[config.mk]
export PLATFORM = ihp-sg13g2
export DESIGN_NAME = mult_div_unit
export DESIGN_NICKNAME = d
export VERILOG_FILES = /design/src/rtl/mult_div_unit_pkg.sv /design/src/rtl/mult_div_unit.sv
export SDC_FILE = /design/constraint.sdc
export NUM_CORES = 1
export LEC_CHECK = 0
export BUFFER_PORTS_ARGS = -buffer_cell sg13g2_buf_2
export CAP_MARGIN = 20
export CORE_MARGIN = 20
export CORE_UTILIZATION = 50
export CTS_BUF_LIST = sg13g2_buf_8
export DETAILED_ROUTE_END_ITERATION = 8
export PLACE_DENSITY_LB_ADDON = 0.05
export SLEW_MARGIN = 20
export SYNTH_ARGS = -nofsm -noshare
export SYNTH_HDL_FRONTEND = slang
export SYNTH_SLANG_ARGS = --single-unit
[constraint.sdc]
create_clock -name clk -period 2.3 [get_ports clk]
set_clock_uncertainty 0.05 [all_clocks]
set_input_delay 0.115 -clock clk [delete_from_list [all_inputs] [get_ports clk]]
set_output_delay 0.115 -clock clk [all_outputs]
set_load 0.005 [all_outputs]
[src/rtl/mult_div_unit_pkg.sv]
// Shared encodings and helpers for the multicycle multiply/divide unit.
// Holds the op select encoding, FSM state encoding and a negation helper.
// Sized generously so any operand width up to 63 bits can reuse the helper.

package mult_div_unit_pkg;

  // Operation select sampled with start
  localparam logic OP_MULT = 1'b0;
  localparam logic OP_DIV  = 1'b1;

  // Controller states
  typedef enum logic [1:0] {
    ST_IDLE = 2'd0,
    ST_RUN  = 2'd1,
    ST_FIX  = 2'd2
  } state_t;

  // Width of the negation helper; callers zero-extend into it and slice back
  localparam int MAX_DW = 128;

  // Two's-complement negation
  function automatic logic [MAX_DW-1:0] twos_neg(input logic [MAX_DW-1:0] x);
    return ~x + {{(MAX_DW-1){1'b0}}, 1'b1};
  endfunction

endpackage

[src/rtl/mult_div_unit.sv]
// Multicycle signed multiply (shift-add) / divide (restoring) unit.
// Latency: WIDTH+1 edges after acceptance (1 edge for divide-by-zero).
// No backpressure: start is only sampled while idle, otherwise dropped.

import mult_div_unit_pkg::*;

module mult_div_unit #(
  parameter int WIDTH = 32
) (
  input  logic             clk,
  input  logic             reset,
  input  logic             start,
  input  logic             op,
  input  logic [WIDTH-1:0] A,
  input  logic [WIDTH-1:0] B,
  output logic [WIDTH-1:0] HI,
  output logic [WIDTH-1:0] LO,
  output logic             busy,
  output logic             done,
  output logic             div_zero
);

  localparam int DW = 2 * WIDTH;
  localparam int CW = $clog2(WIDTH);
  localparam logic [CW-1:0] CNT_LAST = CW'(WIDTH - 1);

  state_t           state;
  logic             op_q;       // latched operation
  logic             neg_res;    // sign(A) xor sign(B): negate product / quotient
  logic             neg_rem;    // sign(A): negate remainder
  logic             dz_pend;    // FIX entered straight from IDLE on divide by zero
  logic [CW-1:0]    cnt;        // iteration counter 0..WIDTH-1
  logic [DW-1:0]    acc;        // shared shift register: product, or {rem, quot}
  logic [WIDTH-1:0] mag;        // |multiplicand| or |divisor|

  logic             accept;
  logic             div_by_zero;

  assign accept      = (state == ST_IDLE) && start;
  assign div_by_zero = (op == OP_DIV) && (B == '0);

  // Input magnitudes; |-2^(W-1)| = 2^(W-1) still fits the unsigned W bits
  logic [MAX_DW-1:0] a_neg_w, b_neg_w;
  logic [WIDTH-1:0]  a_mag, b_mag;

  assign a_neg_w = twos_neg(MAX_DW'(A));
  assign b_neg_w = twos_neg(MAX_DW'(B));
  assign a_mag   = A[WIDTH-1] ? a_neg_w[WIDTH-1:0] : A;
  assign b_mag   = B[WIDTH-1] ? b_neg_w[WIDTH-1:0] : B;

  // Multiply step: conditionally add multiplicand into the upper half, shift right
  logic [WIDTH:0]   mul_sum;
  logic [DW-1:0]    mul_next;

  assign mul_sum  = {1'b0, acc[DW-1:WIDTH]} + {1'b0, mag};
  assign mul_next = acc[0] ? {mul_sum, acc[WIDTH-1:1]} : {1'b0, acc[DW-1:1]};

  // Divide step: shift {rem, quot} left, trial-subtract the divisor.
  // The remainder stays below |B| <= 2^(W-1), so the bit shifted out is always 0.
  logic [DW-1:0]    div_sh;
  logic [WIDTH-1:0] rem_sh;
  logic [WIDTH-1:0] rem_sub;
  logic             rem_ge;
  logic [DW-1:0]    div_next;

  assign div_sh   = {acc[DW-2:0], 1'b0};
  assign rem_sh   = div_sh[DW-1:WIDTH];
  assign rem_ge   = (rem_sh >= mag);
  assign rem_sub  = rem_sh - mag;
  assign div_next = rem_ge ? {rem_sub, div_sh[WIDTH-1:1], 1'b1} : div_sh;

  // Sign correction applied in FIX
  logic [MAX_DW-1:0] prod_neg_w, quot_neg_w, rem_neg_w;
  logic [DW-1:0]     prod_fix;
  logic [WIDTH-1:0]  quot_fix, rem_fix;

  assign prod_neg_w = twos_neg(MAX_DW'(acc));
  assign quot_neg_w = twos_neg(MAX_DW'(acc[WIDTH-1:0]));
  assign rem_neg_w  = twos_neg(MAX_DW'(acc[DW-1:WIDTH]));
  assign prod_fix   = neg_res ? prod_neg_w[DW-1:0]   : acc;
  assign quot_fix   = neg_res ? quot_neg_w[WIDTH-1:0] : acc[WIDTH-1:0];
  assign rem_fix    = neg_rem ? rem_neg_w[WIDTH-1:0]  : acc[DW-1:WIDTH];

  // Upper bits of the wide negation results carry no information
  logic unused_neg_bits;
  assign unused_neg_bits = ^{a_neg_w[MAX_DW-1:WIDTH], b_neg_w[MAX_DW-1:WIDTH],
                             prod_neg_w[MAX_DW-1:DW], quot_neg_w[MAX_DW-1:WIDTH],
                             rem_neg_w[MAX_DW-1:WIDTH]};

  // Controller: sequencing, operand-sign capture and registered outputs
  always_ff @(posedge clk) begin
    if (reset) begin
      state    <= ST_IDLE;
      op_q     <= OP_MULT;
      neg_res  <= 1'b0;
      neg_rem  <= 1'b0;
      dz_pend  <= 1'b0;
      cnt      <= '0;
      busy     <= 1'b0;
      done     <= 1'b0;
      div_zero <= 1'b0;
      HI       <= '0;
      LO       <= '0;
    end else begin
      done <= 1'b0;
      case (state)
        ST_IDLE: begin
          if (start) begin
            op_q     <= op;
            neg_res  <= A[WIDTH-1] ^ B[WIDTH-1];
            neg_rem  <= A[WIDTH-1];
            cnt      <= '0;
            div_zero <= 1'b0;
            busy     <= 1'b1;
            dz_pend  <= div_by_zero;
            state    <= div_by_zero ? ST_FIX : ST_RUN;
          end
        end
        ST_RUN: begin
          cnt <= cnt + 1'b1;
          if (cnt == CNT_LAST) begin
            state <= ST_FIX;
          end
        end
        ST_FIX: begin
          if (dz_pend) begin
            // Divide by zero leaves the previous result untouched
            div_zero <= 1'b1;
          end else if (op_q == OP_MULT) begin
            HI <= prod_fix[DW-1:WIDTH];
            LO <= prod_fix[WIDTH-1:0];
          end else begin
            HI <= rem_fix;
            LO <= quot_fix;
          end
          done  <= 1'b1;
          busy  <= 1'b0;
          state <= ST_IDLE;
        end
        default: begin
          busy  <= 1'b0;
          state <= ST_IDLE;
        end
      endcase
    end
  end

  // Datapath: load magnitudes on acceptance, iterate one bit per RUN cycle
  always_ff @(posedge clk) begin
    if (reset) begin
      acc <= '0;
      mag <= '0;
    end else if (accept) begin
      if (op == OP_MULT) begin
        acc <= {{WIDTH{1'b0}}, b_mag};
        mag <= a_mag;
      end else begin
        acc <= {{WIDTH{1'b0}}, a_mag};
        mag <= b_mag;
      end
    end else if (state == ST_RUN) begin
      acc <= (op_q == OP_MULT) ? mul_next : div_next;
    end
  end

endmodule
# == Yosys cells after proc, flatten, opt, wreduce, memory -nomap -nowiden ==
# Cells that the tools add are included.
# classes
add_sub_neg,8
order_cmp,1
eq_ne,6
mux,26
bitwise_logic,8
n_reduce_logical,13
# ops
operator,count
64-bit 2-to-1 mux,6
32-bit 2-to-1 mux,8
32-bit by 1-bit adder with 32-bit output (second input constant),4
32-bit NOT,4
64-bit by 1-bit adder with 64-bit output (second input constant),1
64-bit NOT,1
32-bit by 32-bit adder with 33-bit output,1
32-bit >= comparator,1
32-bit logical NOT,1
32-bit subtractor,1
5-bit case mux with 2 select lines,1
2-bit AND reduction,5
2-bit 2-to-1 mux,3
2-bit inequality test (second input constant),3
2-bit nonzero test,3
5-bit by 1-bit adder with 5-bit output (second input constant),1
5-bit equality test (second input constant),1
5-bit 2-to-1 mux,1
1-bit 2-to-1 mux,4
1-bit case mux with 2 select lines,2
2-bit case mux with 2 select lines,1
3-bit AND reduction,1
2-bit by 1-bit equality test with 1-bit output (second input constant),1
2-bit equality test (second input constant),1
other kinds (4),6
# totals
ff_bits,174
out_inout_bits,67
elab_cells,75

# == Depth between registers and ports, before layout ==
# Gate-level depths: netlist of the first run.
# depth
word_depth,5
depth_mapped,18
ltp_nobuf,12

# == Worst setup path before layout of the first run ==
# OpenSTA, ideal clock, no wires.
# synth_path
path_kind,flip-flop to flip-flop
start,register acc[0]
end,register HI[31]
setup_ns,0.128
arrival_ns,2.080
required_time_ns,2.122
path_slack_ns,0.042
stages_incl_launch_ff,19
n_path_buf,6
period_less_slack_ns,2.258
cell_sequence,dfrbpq_1 -> buf_8 -> or4_1 -> buf_4 -> or4_1 -> nor4_2 -> nand4_1 -> buf_4 -> or4_1 -> buf_4 -> o21ai_1 -> buf_2 -> nand2b_1 -> buf_4 -> nor2_2 -> nand2_2 -> o21ai_1 -> xnor2_1 -> a21oi_1
# synth_via
elab_chain_len,4
# synth_lines
item,line_no,text
start: declaration,mult_div_unit.sv:33,logic [DW-1:0] acc;
start signal: assignment,mult_div_unit.sv:155,"acc <= {{WIDTH{1'b0}}, b_mag};"
start signal: assignment,mult_div_unit.sv:158,"acc <= {{WIDTH{1'b0}}, a_mag};"
start signal: assignment,mult_div_unit.sv:162,acc <= (op_q == OP_MULT) ? mul_next : div_next;
64-bit NOT,mult_div_unit_pkg.sv:23,"return ~x + {{(MAX_DW-1){1'b0}}, 1'b1};"
64-bit by 1-bit adder with 64-bit output,mult_div_unit_pkg.sv:23,
64-bit 2-to-1 mux,mult_div_unit.sv:80,assign prod_fix = neg_res ? prod_neg_w[DW-1:0] : acc;
32-bit 2-to-1 mux,mult_div_unit.sv:129,end else if (op_q == OP_MULT) begin
end signal: assignment,mult_div_unit.sv:130,HI <= prod_fix[DW-1:WIDTH];
end signal: assignment,mult_div_unit.sv:133,HI <= rem_fix;
end: declaration,mult_div_unit.sv:16,"output logic [WIDTH-1:0] HI,"
# Every way passes these cells.
# A chain may end at the register's enable or synchronous reset.

# == Worst setup path in the final report of the first run ==
# layout_path
start,register acc[39]
end,register acc[43]
# layout_via
elab_chain_len,5
# layout_lines
item,line_no,text
32-bit by 32-bit adder with 33-bit output (tied with other cells),mult_div_unit.sv:55,"assign mul_sum = {1'b0, acc[DW-1:WIDTH]} + {1'b0, mag};"
"64-bit 2-to-1 mux, on equally long branches","mult_div_unit.sv:56, mult_div_unit.sv:70",
64-bit 2-to-1 mux (*),mult_div_unit.sv:162,
64-bit 2-to-1 mux (*),mult_div_unit.sv:161,end else if (state == ST_RUN) begin
64-bit 2-to-1 mux (*),mult_div_unit.sv:153,end else if (accept) begin
# Mark *: on every way between the ends. The rest lies on a longest branch, timed or not. The select of a mux whose other input is x is not followed.

==> flow_summary.yaml, run 1 <==
worst_setup_path:
  crit_slowest_cell: "o21ai_1"
  cp_common_cell: "o21ai_1"
  cpPeakStageDelay_ns: 0.20
  crit_type: "reg2reg"
  cp_max_fo: 7
  critPathBufInv: 5
  rr_startpoint: "acc[39]"
  worstPathRequired_ns: 2.38
  critPathTopFamily: "compound AO/OA/AOI/OAI gates"
  cp-start-kind: "register"
  arrival_ns: 2.45
  rr_worst_depth: 17
  timing.rr.end: "acc[43]"
  r2r_slack_ns: -0.07
  endpoint_kind: "register"
  cp_cell_sequence: "buf_2, nand2b_1, o21ai_1, nor4_2, a221oi_1, o21ai_1, buf_2, a22oi_1, buf_4, nor3_2, nor4_2, nand4_1, buf_8, buf_8, nand3_1, xnor2_1, o21ai_1"
detailed_routing:
  antenna_left: 0
  drt_pre_antenna_iters: 4
  drt_iter0_markers: 1016
  wl_per_cell_um: 27.01
  vias_per_cell: 6.136
  drt-total-wl_mm: 73.51
  drc: 0
  vias: 16702
synth:
  synth_area_leaders: "dfrbpq_1 30%, xnor2_1 9.0%, o21ai_1 6.8%"
  synth_comb_area_leader: "simple AND/OR/NAND/NOR gates"
  yosysTopAreaCellShare_pct: 30.12
  ys_seq_area_share_pct: 30.12
  syn-instance-count: 2231
  synth.largest_area_cell: "dfrbpq_1"
  synth_cell_types: 37
  ys_ff_latch: 174
  synthMuxAreaShare_pct: 2.180
  ys_warn_count: 1
  synth-compound-area-share_pct: 16.64
  syn-cell-area_um2: 28300
  synth.avg_cell_area_um2: 12.69
  synthXorXnorAreaFrac_pct: 11.39
  synth-simple-area-share_pct: 29.37
global_routing:
  grt_overflow: 0
  antenna_found_initial: 0
  grt_pass1_wl_mm: 110.4
  grt_pass1_vias: 15975
  grt_max_degree: 17
  grt_usage_pct: 12.28
timing:
  drv_fanout: 1
  slew_headroom_pct: 77.04
  fin_crit_ns: 2.369
  timing_hold_violations_final: 0
  drv_slew: 0
  final.setup.tns_ns: -0.2710
  rsz0062_at_grt: "yes"
  max_freq_mhz: 422.0
  timing.final.crit_share_pct: 103.0
  setup_viol: 10
  finalWorstSetupSlack_ns: -0.06939
  worst_pin_slew_ns: 0.5757
status:
  status: "finished, violations left"
  violations: "max-fanout violations, negative setup slack"
placement:
  gp_congestion: 0.5478
  dp.cells: 2618
  io_buffer_count: 134
  pre_cts_ws_ns: -0.1274
  placed_cell_area_um2: 31070
  dp_hpwl_mm: 60.34
clocking:
  root_buffer: "buf_8"
  cts_buffer_depth: 3
  clk_pin_slew_ns: 0.03
  cts_made_buffers: 49
  cts_max_level: 5
  clock-sinks: 174
  clk_latency_ns: 0.32
  tritoncts: "done"
pwr:
  vdd_drop_max_uv: 6748
  power_density_nw_per_um2: 258.7
  power.leakage_nw: 1534
layout:
  drive_gt1_share_pct: 11.35
  synthToLayoutAreaGrowth_pct: 16.60
  final_cell_mix: "348 x buf_1, 253 x nor2_1, 228 x nand2_1, 212 x o21ai_1, 179 x buf_2"
  insertedDiodeCount: 0
  design_area_um2: 33000
  fin_cells: 2722
  layout_commonest_cell: "buf_1"
  fin_util_pct: 59.27
  num-nets-final: 2778
hold_path:
  holdPathEnd: "mag[27]"
  whs_path_depth: 4
  min_from: "B[27]"
  hold_class: "in2reg"
job:
  maxCapViolCount: 0
floorplan:
  rows: 62
  num_tap_cells: 0
  core_area_um2: 55680
  start_util_pct: 50.83
  die-area_um2: 77240
  die_x_um: 277.9
  die_y_um: 277.9
  io_pins: 135
==> routing by layer <==
layer | vias to the layer above | routed length, µm | GRT usage [%]
Metal5 | - | 16 | 0
Metal4 | 12 | 4951 | 0.5533
Metal3 | 653 | 31730 | 19.06
Metal2 | 7650 | 36820 | 30.80
Metal1 | 8387 | - | -
==> Yosys cell counts <==
library cell  number
a22oi_1           46
nand2b_1          39
nand2_1          228
buf_4             25
a21oi_1          161
buf_2             36
tiehi              1
dfrbpq_1         174
and4_1             4
nand2_2            3
nand3b_1          14
o21ai_1          212
xor2_1            47
a21oi_2            1
buf_8             10
nand4_1           23
and2_1            38
nor4_1            25
or2_1             34
nor2b_1           46
xnor2_1          175
or4_1             16
inv_2              1
nand2b_2           2
a21o_1            25
or3_1             13
nor3_1           106
a221oi_1          34
nor2_2             1
inv_1             70
mux2_1            34
nor4_2            11
and3_1            11
nand3_1           86
nor2b_2            1
buf_1            220
nor2_1           258
==> worst max-delay path by stage <==
stage / slack [ns] / from / to / cells after the start
after detailed placement: -0.13 / mag[5] / acc[43] / 16
after global placement: -0.12 / acc[0] / HI[31] / 13
final: -0.07 / acc[39] / acc[43] / 17
after global routing: -0.21 / acc[40] / acc[43] / 16
after CTS: -0.06 / acc[40] / acc[43] / 17
after floorplan: 0.04 / acc[0] / HI[31] / 18
==> repair_timing <==
item,in CTS,in global routing
pin swaps,9,45
gates cloned,0,0
endpoints found under the hold margin,3,0
resized for setup,4,66
hold buffers,2,0
setup endpoints to repair,31,53
setup buffers,9,30
==> cell type report <==
class,instances,area [µm²]
Sequential cell,174,8533
Clock buffer,49,1156
Clock inverter,14,76.20
Timing Repair Buffer,546,4492
Inverter,71,390.1
Fill cell,3305,22680
Multi-Input combinational cell,1694,17090
Tie cell,174,1263
==> power breakdown <==
group	total, mW	internal [mW]	switching [mW]
Combinational	1.63	0.650	0.983
Sequential	4.31	4.23	0.0796
Clock	2.60	1.58	1.02
==> worst register-to-register path: stages, from the launching register on <==
cell and delay [ns]:
dfrbpq_2 0.19, buf_2 0.08, nand2b_1 0.11, o21ai_1 0.16
nor4_2 0.09, a221oi_1 0.18, o21ai_1 0.08, buf_2 0.10
a22oi_1 0.09, buf_4 0.14, nor3_2 0.05, nor4_2 0.16
nand4_1 0.18, buf_8 0.14, buf_8 0.09, nand3_1 0.04
xnor2_1 0.07, o21ai_1 0.20
==> through the flow <==
step / hold slack, ns / power [mW]
2_1_floorplan: 0.2201 / 5.438
3_3_place_gp: 0.2251 / 5.853
3_5_place_dp: 0.2304 / 5.875
4_1_cts: 0.04663 / 8.485
5_1_grt: 0.07293 / 8.868
6_report: 0.07326 / 8.538
==> sequential cells by signal, summed over array words and instances (netlist names) <==
name,count
done,1
HI,32
acc,64
state,2
div_zero,1
dz_pend,1
neg_res,1
cnt,5
mag,32
op_q,1
LO,32
neg_rem,1
busy,1
==> logic make-up (layout without fill, tap and decap cells) <==
kind of cell,count (synthesis),in the layout
and+or+nand+nor,959,959
AOI/OAI and AO/OA,479,479
xor gates and xnor gates,222,222
other,1,174
buffers and inverters,362,680
DFF,174,174
muxes,34,34
Power figures use the tool's default switching activity.
==> run 2, diff against run 1 <==
CELL_PAD_IN_SITES_DETAIL_PLACEMENT = 1   (was not set)
CELL_PAD_IN_SITES_GLOBAL_PLACEMENT = 1   (was not set)
CORE_UTILIZATION = 44   (was 50)
==> flow_summary.yaml, run 2 (same netlist as run 1, synthesis figures left out) <==
status:
  status: "finished, violations left"
  violations: "max-fanout violations, negative setup slack"
detailed_routing:
  drt-total-wl_mm: 82.78
  drt_pre_antenna_iters: 5
  dr_wl_metal3_mm: 33.42
  vias_per_cell: 6.144
  vias: 16743
  drt_iter0_markers: 973
  antenna_left: 0
  drc: 0
  dr_wl_metal4_mm: 4.120
  wl_metal2_mm: 45.18
  wl_per_cell_um: 30.38
worst_setup_path:
  cpPeakStageDelay_ns: 0.20
  critPathTopFamily: "compound AO/OA/AOI/OAI gates"
  arrival_ns: 2.56
  cp_common_cell: "o21ai_1"
  cp-start-kind: "register"
  worstPathRequired_ns: 2.43
  cp_cell_sequence: "nor2b_2, or4_1, buf_1, o21ai_1, a221oi_1, o21ai_1, a22oi_1, buf_4, nor4_2, nor4_2, nand4_1, buf_2, buf_8, buf_8, nand2_2, buf_1, o21ai_1, a221oi_1"
  critPathBufInv: 6
  endpoint_kind: "register"
  crit_type: "reg2reg"
  crit_slowest_cell: "dfrbpq_2"
  cp_max_fo: 7
global_routing:
  grt_overflow: 0
  grt_pass1_vias: 16898
  grt_pass1_wl_mm: 123.5
  grt_usage_pct: 12.42
  antenna_found_initial: 0
  grt_max_degree: 17
timing:
  drv_fanout: 1
  setup_viol: 29
  timing.final.crit_share_pct: 105.7
  fin_crit_ns: 2.432
  drv_slew: 0
  slew_headroom_pct: 79.32
  finalWorstSetupSlack_ns: -0.1316
  timing_hold_violations_final: 0
  rsz0062_at_grt: "yes"
  final.setup.tns_ns: -1.606
  max_freq_mhz: 411.2
  worst_pin_slew_ns: 0.5186
layout:
  synthToLayoutAreaGrowth_pct: 17.40
  drive_gt1_share_pct: 12.18
  layout_commonest_cell: "buf_1"
  final_cell_mix: "349 x buf_1, 248 x nor2_1, 225 x nand2_1, 212 x o21ai_1, 175 x xnor2_1"
  num-nets-final: 2781
  top_register: "acc"
  insertedDiodeCount: 0
  n_fill_cell: 4751
  largest_register_ffs: 64
clocking:
  tritoncts: "done"
  cts_made_buffers: 49
  root_buffer: "buf_8"
  clk_latency_ns: 0.33
  cts_max_level: 5
  clock-sinks: 174
  clk_pin_slew_ns: 0.04
  cts_buffer_depth: 3
pwr:
  p_sw_mw: 2.164
  power.internal_mw: 6.477
  combPwrFrac_pct: 20.0
  pwr-share-clk_pct: 30.2
  vdd_drop_max_uv: 6142
  p_total_mw: 8.643
  power_density_nw_per_um2: 260.1
  power.leakage_nw: 1746
  swShare_pct: 25.04
  sequentialPowerShare_pct: 49.8
floorplan:
  io_pins: 135
  die_y_um: 293.6
  rows: 66
  core_area_um2: 63230
  die_x_um: 293.6
  die-area_um2: 86220
  num_tap_cells: 0
  start_util_pct: 44.77
job:
  maxCapViolCount: 0
placement:
  gp_congestion: 0.5463
  pre_cts_ws_ns: -0.1848
  dp_hpwl_mm: 68.03
  io_buffer_count: 134
hold_path:
  hold_class: "in2reg"
run 2: what timing repair did:
action / CTS / global route
hold buffers: 2 / 0
hold endpoints to repair: 3 / 0
pin swaps: 42 / 54
resized for setup: 28 / 83
setup buffers: 16 / 23
gates cloned: 0 / 0
endpoints found under the setup margin: 62 / 64
run 2: through the flow:
stage               utilization [%]  cells  cell area (µm²)  hold WS [ns]
finish                        52.56   2725            33230       0.07748
floorplan                         -   2404            29560        0.2201
CTS                           51.66   2709            32660       0.05339
global route                  52.56   2725            33230       0.08249
global placement              49.24   2629            31130        0.2269
detailed placement            49.24   2629            31130        0.2292
run 2: power by group through the flow:
stage                     registers (mW)  logic, mW  clock network, mW
final                               4.31       1.72               2.61
after global routing                4.32       1.89               2.76
after CTS                           4.30       1.64               2.63
after detailed placement            4.34       1.59                  0
after global placement              4.34       1.55                  0
after floorplan                     4.27       1.16                  0
run 2: area by class of cell:
type                    count  area (µm²)  share of cell area [%]
clock inverters            14       76.20                  0.2293
multi-input cells        1694       17160                   51.65
tie cells                 174        1263                   3.800
clock buffers              49        1156                   3.478
repair buffers            549        4648                   13.99
flip-flops and latches    174        8535                   25.68
inverters                  71       388.3                   1.168
run 2: final timing paths:
kind	slack, ns	startpoint	end	depth (start not counted)
setup / recovery	-0.13	mag[12]	acc[57]	18
hold / removal	0.08	B[27]	mag[27]	4
setup reg to reg	-0.13	mag[12]	acc[57]	18
hold reg to reg	0.23	HI[6]	HI[6]	2
run 2: worst min-delay path, stage by stage:
cell	delay [ns]
buf_2	0.08
xnor2_1	0.10
nand2b_1	0.05
a21oi_1	0.06
run 2: metal layers:
layer	track usage, %	up-vias	share of wire, %
Metal2	32.53	7869	55
Metal5	0	-	0.083
Metal4	0.7395	8	5.0
Metal3	17.98	483	40
Metal1	-	8383	-
==> run 3, diff against run 2 <==
ABC_AREA = 1   (was not set)
CORE_ASPECT_RATIO = 0.5   (was not set)
CORE_UTILIZATION = 43   (was 44)
==> flow_summary.yaml, run 3 <==
detailed_routing:
  drt-total-wl_mm: 91.01
  wl_per_cell_um: 29.07
  dr_wl_metal4_mm: 6.456
  antenna_left: 0
  vias_per_cell: 5.763
  drt_iter0_markers: 1211
  dr_wl_metal3_mm: 39.35
  vias: 18044
  drc: 0
  drt_pre_antenna_iters: 5
  wl_metal2_mm: 45.09
layout:
  n_fill_cell: 4541
  top_register: "acc"
  multiInputGateArea_um2: 15090
  final_cell_mix: "791 x buf_1, 368 x nand2_1, 195 x a21oi_1, 177 x inv_1, 174 x tiehi"
  drive_gt1_share_pct: 15.01
  synthToLayoutAreaGrowth_pct: 37.32
  insertedDiodeCount: 0
  layout_commonest_cell: "buf_1"
  num-nets-final: 3187
  register_area_um2: 8533
  fin_cells: 3131
  largest_register_ffs: 64
status:
  status: "finished, violations left"
  violations: "max-fanout violations, negative setup slack"
clocking:
  clk_latency_ns: 0.33
  tritoncts: "done"
  cts_made_buffers: 49
  cts_buffer_depth: 3
  clock-sinks: 174
  root_buffer: "buf_8"
  clk_pin_slew_ns: 0.04
  cts_max_level: 5
pwr:
  combPwrFrac_pct: 29.5
  sequentialPowerShare_pct: 44.5
  swShare_pct: 29.15
  p_sw_mw: 2.946
  power.internal_mw: 7.160
  power_density_nw_per_um2: 285.3
  power.leakage_nw: 1278
  pwr-share-clk_pct: 26.0
  p_total_mw: 10.11
  vdd_drop_max_uv: 12670
worst_setup_path:
  cp_max_fo: 4
  timing.rr.end: "HI[29]"
  crit_type: "reg2reg"
  cp_common_cell: "nor2_2"
  rr_worst_depth: 37
  crit_slowest_cell: "dfrbpq_2"
  rr_startpoint: "acc[0]"
  startpoint: "acc[0]"
  r2r_slack_ns: -1.76
  arrival_ns: 4.21
  endpoint_kind: "register"
  cpPeakStageDelay_ns: 0.21
  cp-start-kind: "register"
  worstPathRequired_ns: 2.44
timing:
  drv_fanout: 1
  setup_viol: 119
  finalWorstSetupSlack_ns: -1.762
  timing.hold.ws_ns: 0.06905
  max_freq_mhz: 246.2
  slew_headroom_pct: 85.88
  timing_hold_violations_final: 0
  fin_crit_ns: 4.062
  rsz0062_at_grt: "yes"
  drv_slew: 0
  worst_pin_slew_ns: 0.3540
  timing.final.crit_share_pct: 176.6
hold_path:
  holdPathEnd: "state[1]"
  hold_class: "in2reg"
  whs_path_depth: 6
  min_from: "B[29]"
placement:
  dp.cells: 2766
  gp_congestion: 0.4932
  io_buffer_count: 134
  dp_hpwl_mm: 62.61
job:
  maxCapViolCount: 0
global_routing:
  grt_max_degree: 17
  grt_pass1_vias: 17982
  grt_overflow: 0
  grt_pass1_wl_mm: 128.6
  antenna_found_initial: 0
  grt_usage_pct: 13.46
floorplan:
  core_area_um2: 58870
  die-area_um2: 82380
  die_x_um: 386.4
  io_pins: 135
  die_y_um: 213.2
  num_tap_cells: 0
  rows: 45
  start_util_pct: 43.82
synth:
  yosysTopAreaCellShare_pct: 33.04
  netlist_top_cells_count: "436 x nand2_1, 226 x a21oi_1, 180 x inv_1"
  ys_seq_area_share_pct: 33.04
  syn-instance-count: 2092
  syn-cell-area_um2: 25800
  synth_area_leaders: "dfrbpq_1 33%, nand2_1 12%, a21oi_1 7.9%"
  synth.largest_area_cell: "dfrbpq_1"
  ys_ff_latch: 174
  synth.most_common_cell: "nand2_1"
  synth.avg_cell_area_um2: 12.33
  synth_flop_cell: "dfrbpq_1"
  synth_cell_types: 37
  ys_warn_count: 1
## run 3: changes by cell type in the layout (fill, tap and decap cells not counted), moves of 37 or more
cell	previous run	this run
nand2_2	6	85
nor3_1	96	13
buf_1	349	791
o21ai_1	212	165
a21oi_1	141	195
inv_1	84	177
xnor2_1	175	125
a21oi_2	21	58
nor2_1	248	119
nand2_1	225	368
## run 3: kinds of logic after synthesis
kind of cell	Yosys count	synth area share [%]
flip-flops	174	33.04
AO/OA/AOI/OAI	538	21.32
other	1	0.02813
AND/OR/NAND/NOR	832	25.81
buffers and inverters	382	10.51
XOR/XNOR	165	9.284
## run 3: final cells by class
type / count / share of cell area (%)
timing repair buffer: 992 / 22.99
clock inverter: 14 / 0.2151
tie: 174 / 3.565
sequential: 174 / 24.09
clock buffer: 49 / 3.262
multi-input combinational: 1535 / 42.61
inverter: 193 / 3.273
## run 3: metal layers
metal	track usage, %	share of wire (%)
Metal5	0	0.12
Metal4	1.039	7.1
Metal3	21.56	43
Metal2	32.51	50
## run 3: what timing repair did
action | in CTS | in global routing
resized for setup | 48 | 127
pin swaps | 19 | 77
setup buffers | 222 | 150
hold endpoints to repair | 9 | 0
hold buffers | 4 | 0
endpoints found under the setup margin | 104 | 113
## run 3: through the flow
stage | instance area (µm²) | TNS (ns) | worst slack (ns) | utilization (%)
detailed placement | 31100 | -100.52 | -1.366 | 52.83
global route | 35430 | -152.69 | -2.051 | 60.18
floorplan | 27230 | -45.71 | -0.9019 | -
CTS | 34190 | -81.63 | -1.214 | 58.07
global placement | 31100 | -84.33 | -1.263 | 52.83
finish | 35430 | -123.97 | -1.762 | 60.18
## run 3: power by group through the flow
stage,Sequential [mW],Combinational [mW],Clock (mW)
2_1_floorplan,4.43,1.45,0
3_3_place_gp,4.52,2.22,0
3_5_place_dp,4.52,2.27,0
4_1_cts,4.49,2.61,2.60
5_1_grt,4.51,3.27,2.78
6_report,4.50,2.98,2.63
## run 3: worst max-delay path by stage
stage	slack, ns	cells after the start	end
floorplan	-0.90	39	HI[29]
global placement	-1.26	36	HI[29]
detailed placement	-1.37	36	HI[29]
CTS	-1.21	36	HI[29]
global route	-2.05	37	HI[29]
finish	-1.76	37	HI[29]
## run 3: worst max-delay path, delay by kind of cell (launching register included)
family                 cells  cell delay, ns
AND/OR/NAND/NOR           26            2.82
buffers and inverters      7            0.39
AO/OA/AOI/OAI              3            0.34
flip-flops                 1            0.21
XOR/XNOR                   1            0.11
